==> src/rtl/mem_port_arbiter_if.sv <==
`default_nettype none
// ============================================================================
// mem_port_arbiter_if: requester (IF/LS) and memory-engine signal bundle
// Rev 1.0
// ============================================================================
interface mem_port_arbiter_if #(
    parameter int XLEN = 64
);
    logic            if_req;
    logic [XLEN-1:0] if_addr;
    logic            if_ack;
    logic [31:0]     if_data;

    logic            ls_req;
    logic            ls_we;
    logic [1:0]      ls_size;
    logic            ls_unsigned;
    logic [XLEN-1:0] ls_addr;
    logic [XLEN-1:0] ls_wdata;
    logic            ls_ack;
    logic [XLEN-1:0] ls_rdata;

    logic            mm_start;
    logic            mm_op;
    logic [1:0]      mm_size;
    logic [XLEN-1:0] mm_addr;
    logic [XLEN-1:0] mm_wdata;
    logic            mm_done;
    logic [XLEN-1:0] mm_rdata;

    modport slave (
        input  if_req, if_addr,
        input  ls_req, ls_we, ls_size, ls_unsigned, ls_addr, ls_wdata,
        input  mm_done, mm_rdata,
        output if_ack, if_data, ls_ack, ls_rdata,
        output mm_start, mm_op, mm_size, mm_addr, mm_wdata
    );

    modport master (
        output if_req, if_addr,
        output ls_req, ls_we, ls_size, ls_unsigned, ls_addr, ls_wdata,
        output mm_done, mm_rdata,
        input  if_ack, if_data, ls_ack, ls_rdata,
        input  mm_start, mm_op, mm_size, mm_addr, mm_wdata
    );
endinterface
`default_nettype wire

==> src/rtl/mem_port_arbiter.sv <==
`default_nettype none
// ============================================================================
// mem_port_arbiter: shares one byte-serial memory engine between IF and LS
// Rev 1.0
// ============================================================================
module mem_port_arbiter #(
    parameter int         XLEN       = 64,
    parameter logic [1:0] FETCH_SIZE = 2'b10
) (
    input  wire logic         clk,
    input  wire logic         rst_n,
    mem_port_arbiter_if.slave bus
);
    localparam logic [1:0] IDLE  = 2'd0;
    localparam logic [1:0] ISSUE = 2'd1;
    localparam logic [1:0] WAIT  = 2'd2;
    localparam logic [1:0] RESP  = 2'd3;

    localparam logic OWN_IF = 1'b0;
    localparam logic OWN_LS = 1'b1;

    logic [1:0]      state;
    logic            last_grant;
    logic            owner;
    logic            lat_op;
    logic            lat_unsigned;
    logic [1:0]      lat_size;
    logic [XLEN-1:0] lat_addr;
    logic [XLEN-1:0] lat_wdata;
    logic [31:0]     if_data_q;
    logic [XLEN-1:0] ls_rdata_q;

    logic            grant_ls;
    logic            grant_if;
    logic [XLEN-1:0] load_ext;

    // Under contention the requester that did not win last time goes first.
    assign grant_ls = bus.ls_req && (!bus.if_req || (last_grant == OWN_IF));
    assign grant_if = bus.if_req && !grant_ls;

    always_comb begin
        load_ext = bus.mm_rdata;
        case (lat_size)
            2'b00:   load_ext = {{(XLEN-8){~lat_unsigned & bus.mm_rdata[7]}},
                                 bus.mm_rdata[7:0]};
            2'b01:   load_ext = {{(XLEN-16){~lat_unsigned & bus.mm_rdata[15]}},
                                 bus.mm_rdata[15:0]};
            2'b10:   load_ext = {{(XLEN-32){~lat_unsigned & bus.mm_rdata[31]}},
                                 bus.mm_rdata[31:0]};
            default: load_ext = bus.mm_rdata;
        endcase
    end

    always_ff @(posedge clk or negedge rst_n) begin
        if (!rst_n) begin
            state        <= IDLE;
            last_grant   <= OWN_IF;
            owner        <= OWN_IF;
            lat_op       <= 1'b0;
            lat_unsigned <= 1'b0;
            lat_size     <= 2'b00;
            lat_addr     <= '0;
            lat_wdata    <= '0;
            if_data_q    <= '0;
            ls_rdata_q   <= '0;
        end else begin
            case (state)
                IDLE: begin
                    if (grant_ls || grant_if) begin
                        owner        <= grant_ls;
                        last_grant   <= grant_ls;
                        lat_op       <= grant_ls & bus.ls_we;
                        lat_size     <= grant_ls ? bus.ls_size : FETCH_SIZE;
                        lat_addr     <= grant_ls ? bus.ls_addr : bus.if_addr;
                        lat_wdata    <= grant_ls ? bus.ls_wdata : '0;
                        lat_unsigned <= bus.ls_unsigned;
                        state        <= ISSUE;
                    end
                end
                ISSUE: state <= WAIT;
                WAIT: begin
                    if (bus.mm_done) begin
                        if (owner == OWN_LS) begin
                            ls_rdata_q <= lat_op ? '0 : load_ext;
                        end else begin
                            if_data_q <= bus.mm_rdata[31:0];
                        end
                        state <= RESP;
                    end
                end
                RESP:    state <= IDLE;
                default: state <= IDLE;
            endcase
        end
    end

    assign bus.mm_start = (state == ISSUE);
    assign bus.mm_op    = lat_op;
    assign bus.mm_size  = lat_size;
    assign bus.mm_addr  = lat_addr;
    assign bus.mm_wdata = lat_wdata;

    assign bus.if_ack   = (state == RESP) && (owner == OWN_IF);
    assign bus.ls_ack   = (state == RESP) && (owner == OWN_LS);
    assign bus.if_data  = if_data_q;
    assign bus.ls_rdata = ls_rdata_q;
endmodule
`default_nettype wire

==> src/flat_wrapper.sv <==
// flat-port wrapper written by rule: the top's interface ports become plain ports
module mem_port_arbiter_flat 
#(
    parameter int         XLEN       = 64,
    parameter logic [1:0] FETCH_SIZE = 2'b10
)
  (clk, rst_n, bus_if_req, bus_if_addr, bus_ls_req, bus_ls_we, bus_ls_size, bus_ls_unsigned, bus_ls_addr, bus_ls_wdata, bus_mm_done, bus_mm_rdata, bus_if_ack, bus_if_data, bus_ls_ack, bus_ls_rdata, bus_mm_start, bus_mm_op, bus_mm_size, bus_mm_addr, bus_mm_wdata);
  mem_port_arbiter_if #(.XLEN(XLEN)) bus_i ();
  input  wire logic clk;
  input  wire logic rst_n;
  input wire logic [$bits(bus_i.if_req)-1:0] bus_if_req;
  input wire logic [$bits(bus_i.if_addr)-1:0] bus_if_addr;
  input wire logic [$bits(bus_i.ls_req)-1:0] bus_ls_req;
  input wire logic [$bits(bus_i.ls_we)-1:0] bus_ls_we;
  input wire logic [$bits(bus_i.ls_size)-1:0] bus_ls_size;
  input wire logic [$bits(bus_i.ls_unsigned)-1:0] bus_ls_unsigned;
  input wire logic [$bits(bus_i.ls_addr)-1:0] bus_ls_addr;
  input wire logic [$bits(bus_i.ls_wdata)-1:0] bus_ls_wdata;
  input wire logic [$bits(bus_i.mm_done)-1:0] bus_mm_done;
  input wire logic [$bits(bus_i.mm_rdata)-1:0] bus_mm_rdata;
  output wire logic [$bits(bus_i.if_ack)-1:0] bus_if_ack;
  output wire logic [$bits(bus_i.if_data)-1:0] bus_if_data;
  output wire logic [$bits(bus_i.ls_ack)-1:0] bus_ls_ack;
  output wire logic [$bits(bus_i.ls_rdata)-1:0] bus_ls_rdata;
  output wire logic [$bits(bus_i.mm_start)-1:0] bus_mm_start;
  output wire logic [$bits(bus_i.mm_op)-1:0] bus_mm_op;
  output wire logic [$bits(bus_i.mm_size)-1:0] bus_mm_size;
  output wire logic [$bits(bus_i.mm_addr)-1:0] bus_mm_addr;
  output wire logic [$bits(bus_i.mm_wdata)-1:0] bus_mm_wdata;
  assign bus_i.if_req = bus_if_req;
  assign bus_i.if_addr = bus_if_addr;
  assign bus_i.ls_req = bus_ls_req;
  assign bus_i.ls_we = bus_ls_we;
  assign bus_i.ls_size = bus_ls_size;
  assign bus_i.ls_unsigned = bus_ls_unsigned;
  assign bus_i.ls_addr = bus_ls_addr;
  assign bus_i.ls_wdata = bus_ls_wdata;
  assign bus_i.mm_done = bus_mm_done;
  assign bus_i.mm_rdata = bus_mm_rdata;
  assign bus_if_ack = bus_i.if_ack;
  assign bus_if_data = bus_i.if_data;
  assign bus_ls_ack = bus_i.ls_ack;
  assign bus_ls_rdata = bus_i.ls_rdata;
  assign bus_mm_start = bus_i.mm_start;
  assign bus_mm_op = bus_i.mm_op;
  assign bus_mm_size = bus_i.mm_size;
  assign bus_mm_addr = bus_i.mm_addr;
  assign bus_mm_wdata = bus_i.mm_wdata;
  mem_port_arbiter #(.XLEN(XLEN), .FETCH_SIZE(FETCH_SIZE)) u_core (.clk(clk), .rst_n(rst_n), .bus(bus_i));
endmodule
==> config.mk <==
export PLATFORM = ihp-sg13g2
export DESIGN_NAME = mem_port_arbiter_flat
export DESIGN_NICKNAME = d
export VERILOG_FILES = /design/src/rtl/mem_port_arbiter_if.sv /design/src/rtl/mem_port_arbiter.sv /design/src/flat_wrapper.sv
export SDC_FILE = /design/constraint.sdc
export NUM_CORES = 1
export LEC_CHECK = 0
export ABC_CLOCK_PERIOD_IN_PS = 1300
export BUFFER_PORTS_ARGS = -buffer_cell sg13g2_buf_4
export CAP_MARGIN = 10
export CORE_MARGIN = 25
export CORE_UTILIZATION = 35
export CTS_BUF_LIST = sg13g2_buf_16
export CTS_CLUSTER_DIAMETER = 200
export CTS_CLUSTER_SIZE = 7
export DETAILED_ROUTE_END_ITERATION = 8
export PLACE_DENSITY = 0.64
export SLEW_MARGIN = 5
export SYNTH_ARGS = -nofsm -noshare
export SYNTH_HDL_FRONTEND = slang
export SYNTH_SLANG_ARGS = --single-unit
==> constraint.sdc <==
create_clock -name clk -period 1.3 [get_ports clk]
set_input_delay 0.26 -clock clk [delete_from_list [all_inputs] [get_ports clk]]
set_output_delay 0.26 -clock clk [all_outputs]
set_load 0.01 [all_outputs]
=== Word level (Yosys, flattened, before mapping) ===
Index checks and enable logic that the tools add are counted.
Widths: inputs -> output; s select.

* Bits of input ports: 265
* Output and inout bits: 230
* Word-level logic and storage cells: 44
* Flip-flop bits (word level): 231

* Equality and inequality tests: 7
* Multiplexer cells: 8
* Bitwise logic cells: 6
* Reduce and logical (&&, ||, !) cells: 14

{| class="wikitable"
|+ Operators by type and width
! kind !! count
|-
| $mux 64 || 3
|-
| $pmux 64 s3 || 1
|-
| $pmux 2 s4 || 1
|-
| $eq 2x2->1 const B || 3
|-
| $mux 2 || 3
|-
| $reduce_and 3->1 || 2
|-
| $and 1x1->1 || 4
|-
| $eq 2x1->1 const B || 2
|-
| $logic_and 1x1->1 || 4
|-
| $logic_not 2->1 || 2
|-
| $reduce_and 2->1 || 2
|-
| $logic_not 1->1 || 2
|-
| $logic_or 1x1->1 || 2
|-
| $ne 2x1->1 const B || 1
|-
| $ne 2x2->1 const B || 1
|-
| $not 1->1 || 2
|}

=== Logic depth before layout (Yosys ltp) ===
Gate-level depths: netlist of the first run.

* Depth after elaboration: 8
* Depth in mapped cells: 7
* Depth with buffers taken out: 4

=== Least setup slack after synthesis of the first run ===
No wires, ideal clock.

* Path type: input to register
* Start: in bus_mm_done
* End: reg u_core.ls_rdata_q[10] (netlist: u_core.bus.ls_rdata[10])
* Buffers on the path: 3
* Arrival: 870 ps
* Setup time: 122 ps
* Stages on the path: 6
* Setup slack: 308 ps
* Required time: 1178 ps
* Cell sequence: nand3b_1 > buf_4 > nor2_2 > buf_8 > buf_2 > mux2_1

* Word-level cells in the longest chain between the ends: 1

{| class="wikitable"
|+ RTL lines
! element !! line !! source
|-
| start: declaration || flat_wrapper.sv:19 || <nowiki>input wire logic [$bits(bus_i.mm_done)-1:0] bus_mm_done;</nowiki>
|-
| $reduce_and 3->1 (no source line) || n/a ||
|-
| end signal: assignment || mem_port_arbiter.sv:84 || <nowiki>ls_rdata_q <= lat_op ? '0 : load_ext;</nowiki>
|-
| end: declaration || mem_port_arbiter.sv:31 || <nowiki>logic [XLEN-1:0] ls_rdata_q;</nowiki>
|}

Every way passes these cells.
A chain may end at the register's enable or synchronous reset.

=== Worst setup path after layout of the first run ===
* Start: reg u_core.lat_size[1] (netlist: u_core.bus.mm_size[1])
* End: reg u_core.ls_rdata_q[40] (netlist: u_core.bus.ls_rdata[40])

* Word-level cells in the longest chain between the ends: 3
* Elaborated cells on any way between the ends: 5
* Classes of those cells: eq/ne: 2; mux: 2; reduce/logical: 1

{| class="wikitable"
|+ RTL lines
! element !! line !! source
|-
| start: declaration || mem_port_arbiter.sv:27 || <nowiki>logic [1:0] lat_size;</nowiki>
|-
| start signal: assignment || mem_port_arbiter.sv:73 || <nowiki>lat_size <= grant_ls ? bus.ls_size : FETCH_SIZE;</nowiki>
|-
| $eq 2x2->1, or another cell as far along || mem_port_arbiter.sv:43 || <nowiki>case (lat_size)</nowiki>
|-
| $pmux 64 s3 (*) || mem_port_arbiter.sv:43 ||
|-
| $mux 64 (*) || mem_port_arbiter.sv:84 ||
|}

Mark *: on every way between the ends. The rest lies on a longest branch, timed or not.

==> results of run 1 <==
-- tightest hold or removal path, stage by stage --
cell and delay, ns:
buf_4 0.06, inv_1 0.03, o21ai_1 0.05
-- layout make-up --
class | instances | area share
Sequential cell | 231 | 0.394
Timing Repair Buffer | 652 | 0.305
Multi-Input combinational cell | 513 | 0.210
Clock buffer | 49 | 0.0773
Inverter | 72 | 0.0137
-- routing by layer --
metal | vias to the layer above | share of wire | GRT usage
Metal2 | 3861 | 0.53 | 0.220
Metal5 | - | 0 | 0
Metal4 | 0 | 0.016 | 0
Metal1 | 4448 | - | -
Metal3 | 76 | 0.46 | 0.148
-- sequential cells by signal, summed over array words and instances (netlist names) --
name	flops
u_core.bus.if_data	32
u_core.lat_unsigned	1
u_core.bus.mm_wdata	64
u_core.bus.mm_addr	64
u_core.bus.mm_size	2
u_core.last_grant	1
u_core.bus.ls_rdata	64
u_core.bus.mm_op	1
u_core.state	2
-- metrics by stage --
step | utilization | std cells | total power [W] | cell area (um2)
2_1_floorplan | - | 884 | 0.0196 | 18600
3_3_place_gp | 0.508 | 1465 | 0.0258 | 26500
3_5_place_dp | 0.509 | 1466 | 0.0259 | 26500
4_1_cts | 0.551 | 1515 | 0.0337 | 28700
5_1_grt | 0.551 | 1517 | 0.0349 | 28800
6_report | 0.551 | 1517 | 0.0335 | 28800
-- kinds of logic (layout without fill, tap and decap cells) --
group,after synthesis,in the layout,share of synthesized area
mux,170,170,0.166
compound gates,225,225,0.110
flops,231,231,0.608
buf+inv,140,773,0.0672
xor+xnor,1,1,0.000780
simple gates,117,117,0.0480
-- cells in the mapped netlist --
cell      count  area [um2]
a21o_1        2        25.4
a21oi_1      89         807
a21oi_2       1        14.5
a22oi_1       1        10.8
and2_1        3        27.2
buf_1         8        58.1
buf_2        33         299
buf_4        15         218
buf_8        12         283
dfrbpq_1    231       11300
inv_1        71         386
inv_2         1        7.26
mux2_1      170        3080
nand2_1      99         719
nand2_2       2        21.8
nand2b_1      1        9.07
nand3b_1      1        12.7
nor2_1        4        29.0
nor2_2        2        21.8
nor2b_1       1        9.07
nor3_1        1        9.07
o21ai_1     132        1200
or2_1         1        9.07
or3_1         1        12.7
or4_1         1        14.5
xor2_1        1        14.5
-- worst max path at each step --
stage / endpoint / slack [ns]
after floorplan: u_core.bus.ls_rdata[10]$_DFFE_PN0P_ / 0.31
after global placement: u_core.bus.ls_rdata[35]$_DFFE_PN0P_ / 0.08
after detailed placement: u_core.bus.ls_rdata[40]$_DFFE_PN0P_ / 0.01
after CTS: bus_mm_size[1] / 0.04
after global routing: u_core.bus.mm_wdata[27]$_DFFE_PN0P_ / 0.02
final: u_core.bus.ls_rdata[40]$_DFFE_PN0P_ / 0.12
-- where the power goes --
group          internal [W]  switching [W]
Sequential           0.0142        0.00124
Combinational       0.00591        0.00437
Clock               0.00547        0.00231
-- timing repair --
item | 4_1_cts | 5_1_grt
hold buffers | 0 | 0
endpoints found under the setup margin | 0 | 2
setup buffers | 0 | 2
resized for setup | 0 | 1
==> flow_summary.ini, run 1 <==
[outcome]
status = completed

[layout]
multi_input_area_um2 = 6050
mostFrequentLayoutCell = buf_4
syn_to_final_growth_pct = 54.5
drive_gt1_frac = 0.401
final_cell_mix = buf_4, dfrbpq_1, mux2_1
seq_area_um2 = 11300
final_nets = 1777
fill_cells = 2742
antennaDiodeCount = 0

[setup_path]
r2r_setup_slack_ns = 0.12
rr_startpoint = u_core.bus.mm_size[1]$_DFFE_PN0P_
crit_chain = buf_1 > o21ai_1 > o21ai_1 > buf_8 > buf_1 > a21oi_1
path_max_fanout = 8
path_depth = 6
cp-startpoint = u_core.bus.mm_size[1]$_DFFE_PN0P_
critPathBufInv = 3
r2r_end = u_core.bus.ls_rdata[40]$_DFFE_PN0P_
path_class = register to register
cp-start-kind = register
reg2regPathDepth = 6
required_ns = 1.42
worst_setup_path_end_kind = register
max_stage_delay_ns = 0.19
crit_family = buffers and inverters
crit_arrival_ns = 1.30
critPathSlowestCell = dfrbpq_1

[timing]
finalMaxSlewViolations = 0
min_period_ns = 1.18
relSlewSlack = 0.903
fmax_mhz = 850
setup_tns_ns = 0
setup_ws_ns = 0.124
hold_viol = 0
finalSetupViolations = 0
worst_pin_slew_ns = 0.242
drv_fanout = 0
fin_crit_sh = 0.905
rsz0062_at_grt = no
fin_skew_ns = 0.00484
holdWs_ns = 0.174

[die]
io_pins = 495
fp.dieW_um = 281
rows = 60
fp.dieH_um = 281
taps = 0
dieArea_um2 = 78800
core_area_um2 = 52100
start_util = 0.357

[route]
wl_metal3_mm = 25.5
ant_nets = 0
first_pass_iters = 4
drc = 0
wl_metal2_mm = 29.3
drt_wl_total_mm = 55.7
drt_first_iter_violations = 396
wl_per_cell_um = 36.7
via_count = 8385
wl_metal4_um = 906
viasPerCell = 5.53

[global_route]
grt_pass1_vias = 9321
globalRouteOverflowTotal = 0
grt_max_degree = 9
grt_use_total = 0.0902
antenna_found_initial = 0
grt_first_pass_wirelength_mm = 78.0

[yosys]
ys_ff_latch = 231
syn_inst = 884
yosysSeqAreaShare = 0.608
syn_nets = 1149
netlist-cell-type-count = 26
yosys_warnings = 1
syn_area_per_cell_um2 = 21.1
syn-cell-area_um2 = 18600

[place]
place_congestion = 0.609
dp_hpwl_mm = 47.5
numPortBuffers = 494
place_ws_ns = 0.0123

[min_path]
min_to = u_core.bus.mm_wdata[25]$_DFFE_PN0P_
hold_class = input port to register
holdPathStages = 3
min_from = bus_ls_wdata[25]

[clock_tree]
clkTransAtPathRegs_ns = 0.02
clock-sinks = 231
cts-buffers-inserted = 42
clk_latency_ns = 0.26
root_buffer = buf_16
cts.path.max_buffers = 3
cts_tree = built
htree_levels = 3

[pwr]
ir_drop_mv = 18.7
p_leak_nw = 1750
power.density_nw_per_um2 = 1160

[flow_run]
maxCapViolations = 0
No activity file was read; power rests on OpenSTA's default activity.
==> inputs of run 2 (changes only) <==
--- a/config.mk
+++ b/config.mk
@@ -15,6 +15,7 @@
 export CTS_CLUSTER_SIZE = 7
 export DETAILED_ROUTE_END_ITERATION = 8
 export PLACE_DENSITY = 0.64
+export SETUP_SLACK_MARGIN = 0.5
 export SLEW_MARGIN = 5
 export SYNTH_ARGS = -nofsm -noshare
 export SYNTH_HDL_FRONTEND = slang
==> flow_summary.ini, run 2 (synthesis results as in run 1) <==
[outcome]
status = completed

[layout]
instances_no_fill = 1758
drive_gt1_frac = 0.598
mostFrequentLayoutCell = buf_4
syn_to_final_growth_pct = 93.3
multi_input_area_um2 = 6570
final_nets = 2018
fill_cells = 2116
seq_area_um2 = 11700
final_util = 0.690
final_cell_mix = buf_4, buf_8, buf_1
antennaDiodeCount = 0

[die]
io_pins = 495
fp.dieH_um = 281
core_area_um2 = 52100
taps = 0
rows = 60
start_util = 0.357
fp.dieW_um = 281
dieArea_um2 = 78800

[route]
viasPerCell = 5.54
via_count = 9741
drt_first_iter_violations = 506
first_pass_iters = 4
wl_per_cell_um = 37.3
drc = 0
ant_nets = 0
drt_wl_total_mm = 65.5

[pwr]
p_leak_nw = 1520
power.density_nw_per_um2 = 1170
swShare = 0.239
p_seq_frac = 0.393
power_frac_comb = 0.418
ir_drop_mv = 17.8
internal_power_w = 0.0320
pwr-share-clk = 0.189
switchingPower_w = 0.0101

[timing]
fmax_mhz = 903
hold_viol = 0
fin_crit_sh = 0.852
finalSetupViolations = 0
drv_fanout = 0
setup_tns_ns = 0
rsz0062_at_grt = yes
fin_skew_ns = 0.00859
finalMaxSlewViolations = 0
relSlewSlack = 0.900
worst_pin_slew_ns = 0.250
min_period_ns = 1.11
setup_ws_ns = 0.192

[clock_tree]
root_buffer = buf_16
cts.path.max_buffers = 3
clkTransAtPathRegs_ns = 0.02
holdBufCountCts = 0
cts_tree = built
clk_latency_ns = 0.26
cts-buffers-inserted = 42
htree_levels = 3
clock-sinks = 231

[setup_path]
worst_path_most_repeated_cell = buf_8
crit_chain = a21oi_2 > buf_1 > nand2_2 > buf_8 > buf_2 > buf_8 > buf_16 > o21ai_1
critPathSlowestCell = dfrbpq_2
rr_startpoint = u_core.last_grant$_DFFE_PN0P_
worst_setup_path_end_kind = register
required_ns = 1.42
crit_arrival_ns = 1.22
max_stage_delay_ns = 0.22
critPathBufInv = 5
crit_family = buffers and inverters
path_class = register to register
path_max_fanout = 7
cp-start-kind = register
cp-startpoint = u_core.last_grant$_DFFE_PN0P_

[place]
place_congestion = 0.600
numPortBuffers = 494
place_ws_ns = -0.0107
dp_hpwl_mm = 48.1
dp.cells = 1468

[global_route]
grt_use_total = 0.0973
metal3_usage = 0.159
globalRouteOverflowTotal = 0
grt_pass1_vias = 9891
use_metal2 = 0.239
grt_first_pass_wirelength_mm = 83.9
groute.layer.metal4.usage = 0
antenna_found_initial = 0
busiest_layer = Metal2
grt_max_degree = 9

[min_path]
min_from = bus_ls_size[1]
hold_class = input port to register

[flow_run]
maxCapViolations = 0
## run 2: cell types whose count changed in the layout (fill, tap and decap cells not counted), moves of 145 or more
cell | previous run | this run
dfrbpq_1 | 231 | 8
buf_1 | 99 | 244
buf_8 | 20 | 274
buf_4 | 505 | 291
dfrbpq_2 | 0 | 223
## run 2: power by group through the flow
stage	combinational [W]	clock [W]	sequential (W)
floorplan	0.00465	0	0.0158
global placement	0.0105	0	0.0155
detailed placement	0.0106	0	0.0156
CTS	0.0138	0.00794	0.0159
global route	0.0185	0.00824	0.0168
finish	0.0176	0.00793	0.0165
## run 2: stage by stage
stage               hold WS [ns]  cell area (um2)  power [W]
floorplan                  0.279            19800     0.0205
detailed placement         0.277            26900     0.0262
global route               0.133            36000     0.0435
global placement           0.274            26900     0.0260
CTS                        0.135            32600     0.0376
finish                     0.167            36000     0.0420
## run 2: cell type report
cell class,count,area share
multi-input cells,513,0.183
repair buffers,893,0.419
clock buffers,49,0.0618
inverters,72,0.0113
flip-flops and latches,231,0.326
## run 2: worst reg2reg max path, stage delays in order, from the launching register on
cell,delay (ns)
dfrbpq_2,0.22
a21oi_2,0.12
buf_1,0.10
nand2_2,0.07
buf_8,0.11
buf_2,0.09
buf_8,0.07
buf_16,0.07
o21ai_1,0.11
## run 2: worst paths after layout
kind	to	slack, ns	cells after the start
max reg2reg	u_core.bus.mm_wdata[47]$_DFFE_PN0P_	0.19	8
min reg2reg	u_core.bus.ls_rdata[2]$_DFFE_PN0P_	0.29	2
min in group asynchronous	u_core.bus.mm_addr[0]$_DFFE_PN0P_	0.22	1
min	u_core.bus.mm_size[1]$_DFFE_PN0P_	0.17	3
max	u_core.bus.mm_wdata[47]$_DFFE_PN0P_	0.19	8
max in group asynchronous	u_core.bus.if_data[26]$_DFFE_PN0P_	0.56	4
## run 2: routing by layer
metal   part of all wire  vias to the layer above  wire length, um
Metal1                 -                     4933                -
Metal2              0.55                     4648            36300
Metal3              0.43                      160            28000
Metal4             0.019                        0             1260
Metal5                 0                        -                0
## run 2: repair_timing
item | 4_1_cts | 5_1_grt
pin swaps | 16 | 18
gates resized for setup | 377 | 347
setup endpoints to repair | 460 | 460
setup buffers | 91 | 150
==> inputs of run 3 (changes only) <==
--- a/config.mk
+++ b/config.mk
@@ -10,12 +10,13 @@
 export CAP_MARGIN = 10
 export CORE_MARGIN = 25
 export CORE_UTILIZATION = 35
-export CTS_BUF_LIST = sg13g2_buf_16
+export CTS_BUF_LIST = sg13g2_buf_8
 export CTS_CLUSTER_DIAMETER = 200
 export CTS_CLUSTER_SIZE = 7
 export DETAILED_ROUTE_END_ITERATION = 8
 export PLACE_DENSITY = 0.64
 export SETUP_SLACK_MARGIN = 0.5
+export SKIP_CTS_REPAIR_TIMING = 1
 export SLEW_MARGIN = 5
 export SYNTH_ARGS = -nofsm -noshare
 export SYNTH_HDL_FRONTEND = slang
==> flow_summary.ini, run 3 (synthesis results as in run 1) <==
[timing]
rsz0062_at_grt = yes
finalMaxSlewViolations = 0
holdWs_ns = 0.138
setup_ws_ns = 0.199
min_period_ns = 1.10
finalSetupViolations = 0
fin_skew_ns = 0.0153
fmax_mhz = 908
fin_crit_sh = 0.847
hold_viol = 0
worst_pin_slew_ns = 0.249
drv_fanout = 0
relSlewSlack = 0.901

[place]
dp.cells = 1468
place_congestion = 0.600
numPortBuffers = 494
place_ws_ns = -0.0107
dp_hpwl_mm = 48.1

[layout]
final_nets = 1950
final_cell_mix = buf_4, buf_8, buf_1
final_util = 0.634
mostFrequentLayoutCell = buf_4
seq_area_um2 = 11500
instances_no_fill = 1690
syn_to_final_growth_pct = 77.6
drive_gt1_frac = 0.553
antennaDiodeCount = 0
fill_cells = 2396
multi_input_area_um2 = 6590

[flow_run]
maxCapViolations = 0

[global_route]
grt_max_degree = 9
antenna_found_initial = 0
globalRouteOverflowTotal = 0
grt_use_total = 0.0912
grt_first_pass_wirelength_mm = 78.2
grt_pass1_vias = 9408

[setup_path]
critPathSlowestCell = dfrbpq_2
path_max_fanout = 8
crit_arrival_ns = 1.26
critPathBufInv = 4
cp-start-kind = register
path_class = register to register
crit_family = buffers and inverters
max_stage_delay_ns = 0.21
worst_setup_path_end_kind = register
crit_chain = nand3b_1 > buf_2 > or2_2 > buf_2 > buf_8 > buf_16 > a21oi_2 > a21oi_2
required_ns = 1.46

[clock_tree]
cts.path.max_buffers = 3
clock-sinks = 231
htree_levels = 3
cts_tree = built
clk_latency_ns = 0.29
clkTransAtPathRegs_ns = 0.03
cts-buffers-inserted = 42
root_buffer = buf_8

[die]
dieArea_um2 = 78800
fp.dieH_um = 281
taps = 0
io_pins = 495
rows = 60
fp.dieW_um = 281
core_area_um2 = 52100
start_util = 0.357

[route]
viasPerCell = 5.53
via_count = 9339
first_pass_iters = 4
wl_per_cell_um = 36.2
drc = 0
drt_first_iter_violations = 411
drt_wl_total_mm = 61.2
ant_nets = 0

[pwr]
power.density_nw_per_um2 = 1090
ir_drop_mv = 15.6
p_leak_nw = 1600
finalPower_w = 0.0359

[outcome]
status = completed

[min_path]
hold_class = input port to register
-- run 3: layout make-up --
| class | instances | area share |
|---|---|---|
| Clock buffer | 49 | 0.0350 |
| Inverter | 72 | 0.0123 |
| Multi-Input combinational cell | 513 | 0.199 |
| Sequential cell | 231 | 0.349 |
| Timing Repair Buffer | 825 | 0.405 |
-- run 3: per-stage QoR --
step,setup TNS (ns),instance area (um2)
floorplan,0,19800
global placement,0,26900
detailed placement,-0.0169,26900
CTS,-0.0186,28100
global route,0,33100
finish,0,33100
-- run 3: per-layer routing --
layer   wire length, um  global-route usage  up-vias
Metal5                8                   0        -
Metal3            27400               0.154      128
Metal1                -                   -     4798
Metal4             1110             0.00159        4
Metal2            32700               0.215     4409
-- run 3: worst min-delay path: stages --
cell and delay (ns):
buf_4 0.06, inv_1 0.03, a22oi_1 0.05
-- run 3: final timing paths --
check | slack (ns) | start | cells after the start | to
worst min register to register | 0.29 | u_core.bus.mm_wdata[2]$_DFFE_PN0P_ | 2 | u_core.bus.mm_wdata[2]$_DFFE_PN0P_
worst max-delay path | 0.20 | u_core.state[1]$_DFFE_PN0P_ | 8 | u_core.bus.ls_rdata[56]$_DFFE_PN0P_
min in group asynchronous | 0.20 | rst_n | 1 | u_core.bus.mm_addr[0]$_DFFE_PN0P_
worst max register to register | 0.20 | u_core.state[1]$_DFFE_PN0P_ | 8 | u_core.bus.ls_rdata[56]$_DFFE_PN0P_
max in group asynchronous | 0.59 | rst_n | 4 | u_core.bus.if_data[26]$_DFFE_PN0P_
worst min-delay path | 0.14 | bus_ls_size[1] | 3 | u_core.bus.mm_size[1]$_DFFE_PN0P_
-- run 3: report_power, final --
part           total (W)  internal [W]  switching [W]
sequential        0.0160        0.0144        0.00155
clock            0.00472       0.00277        0.00195
combinational     0.0152       0.00977        0.00540
total             0.0359        0.0270        0.00890
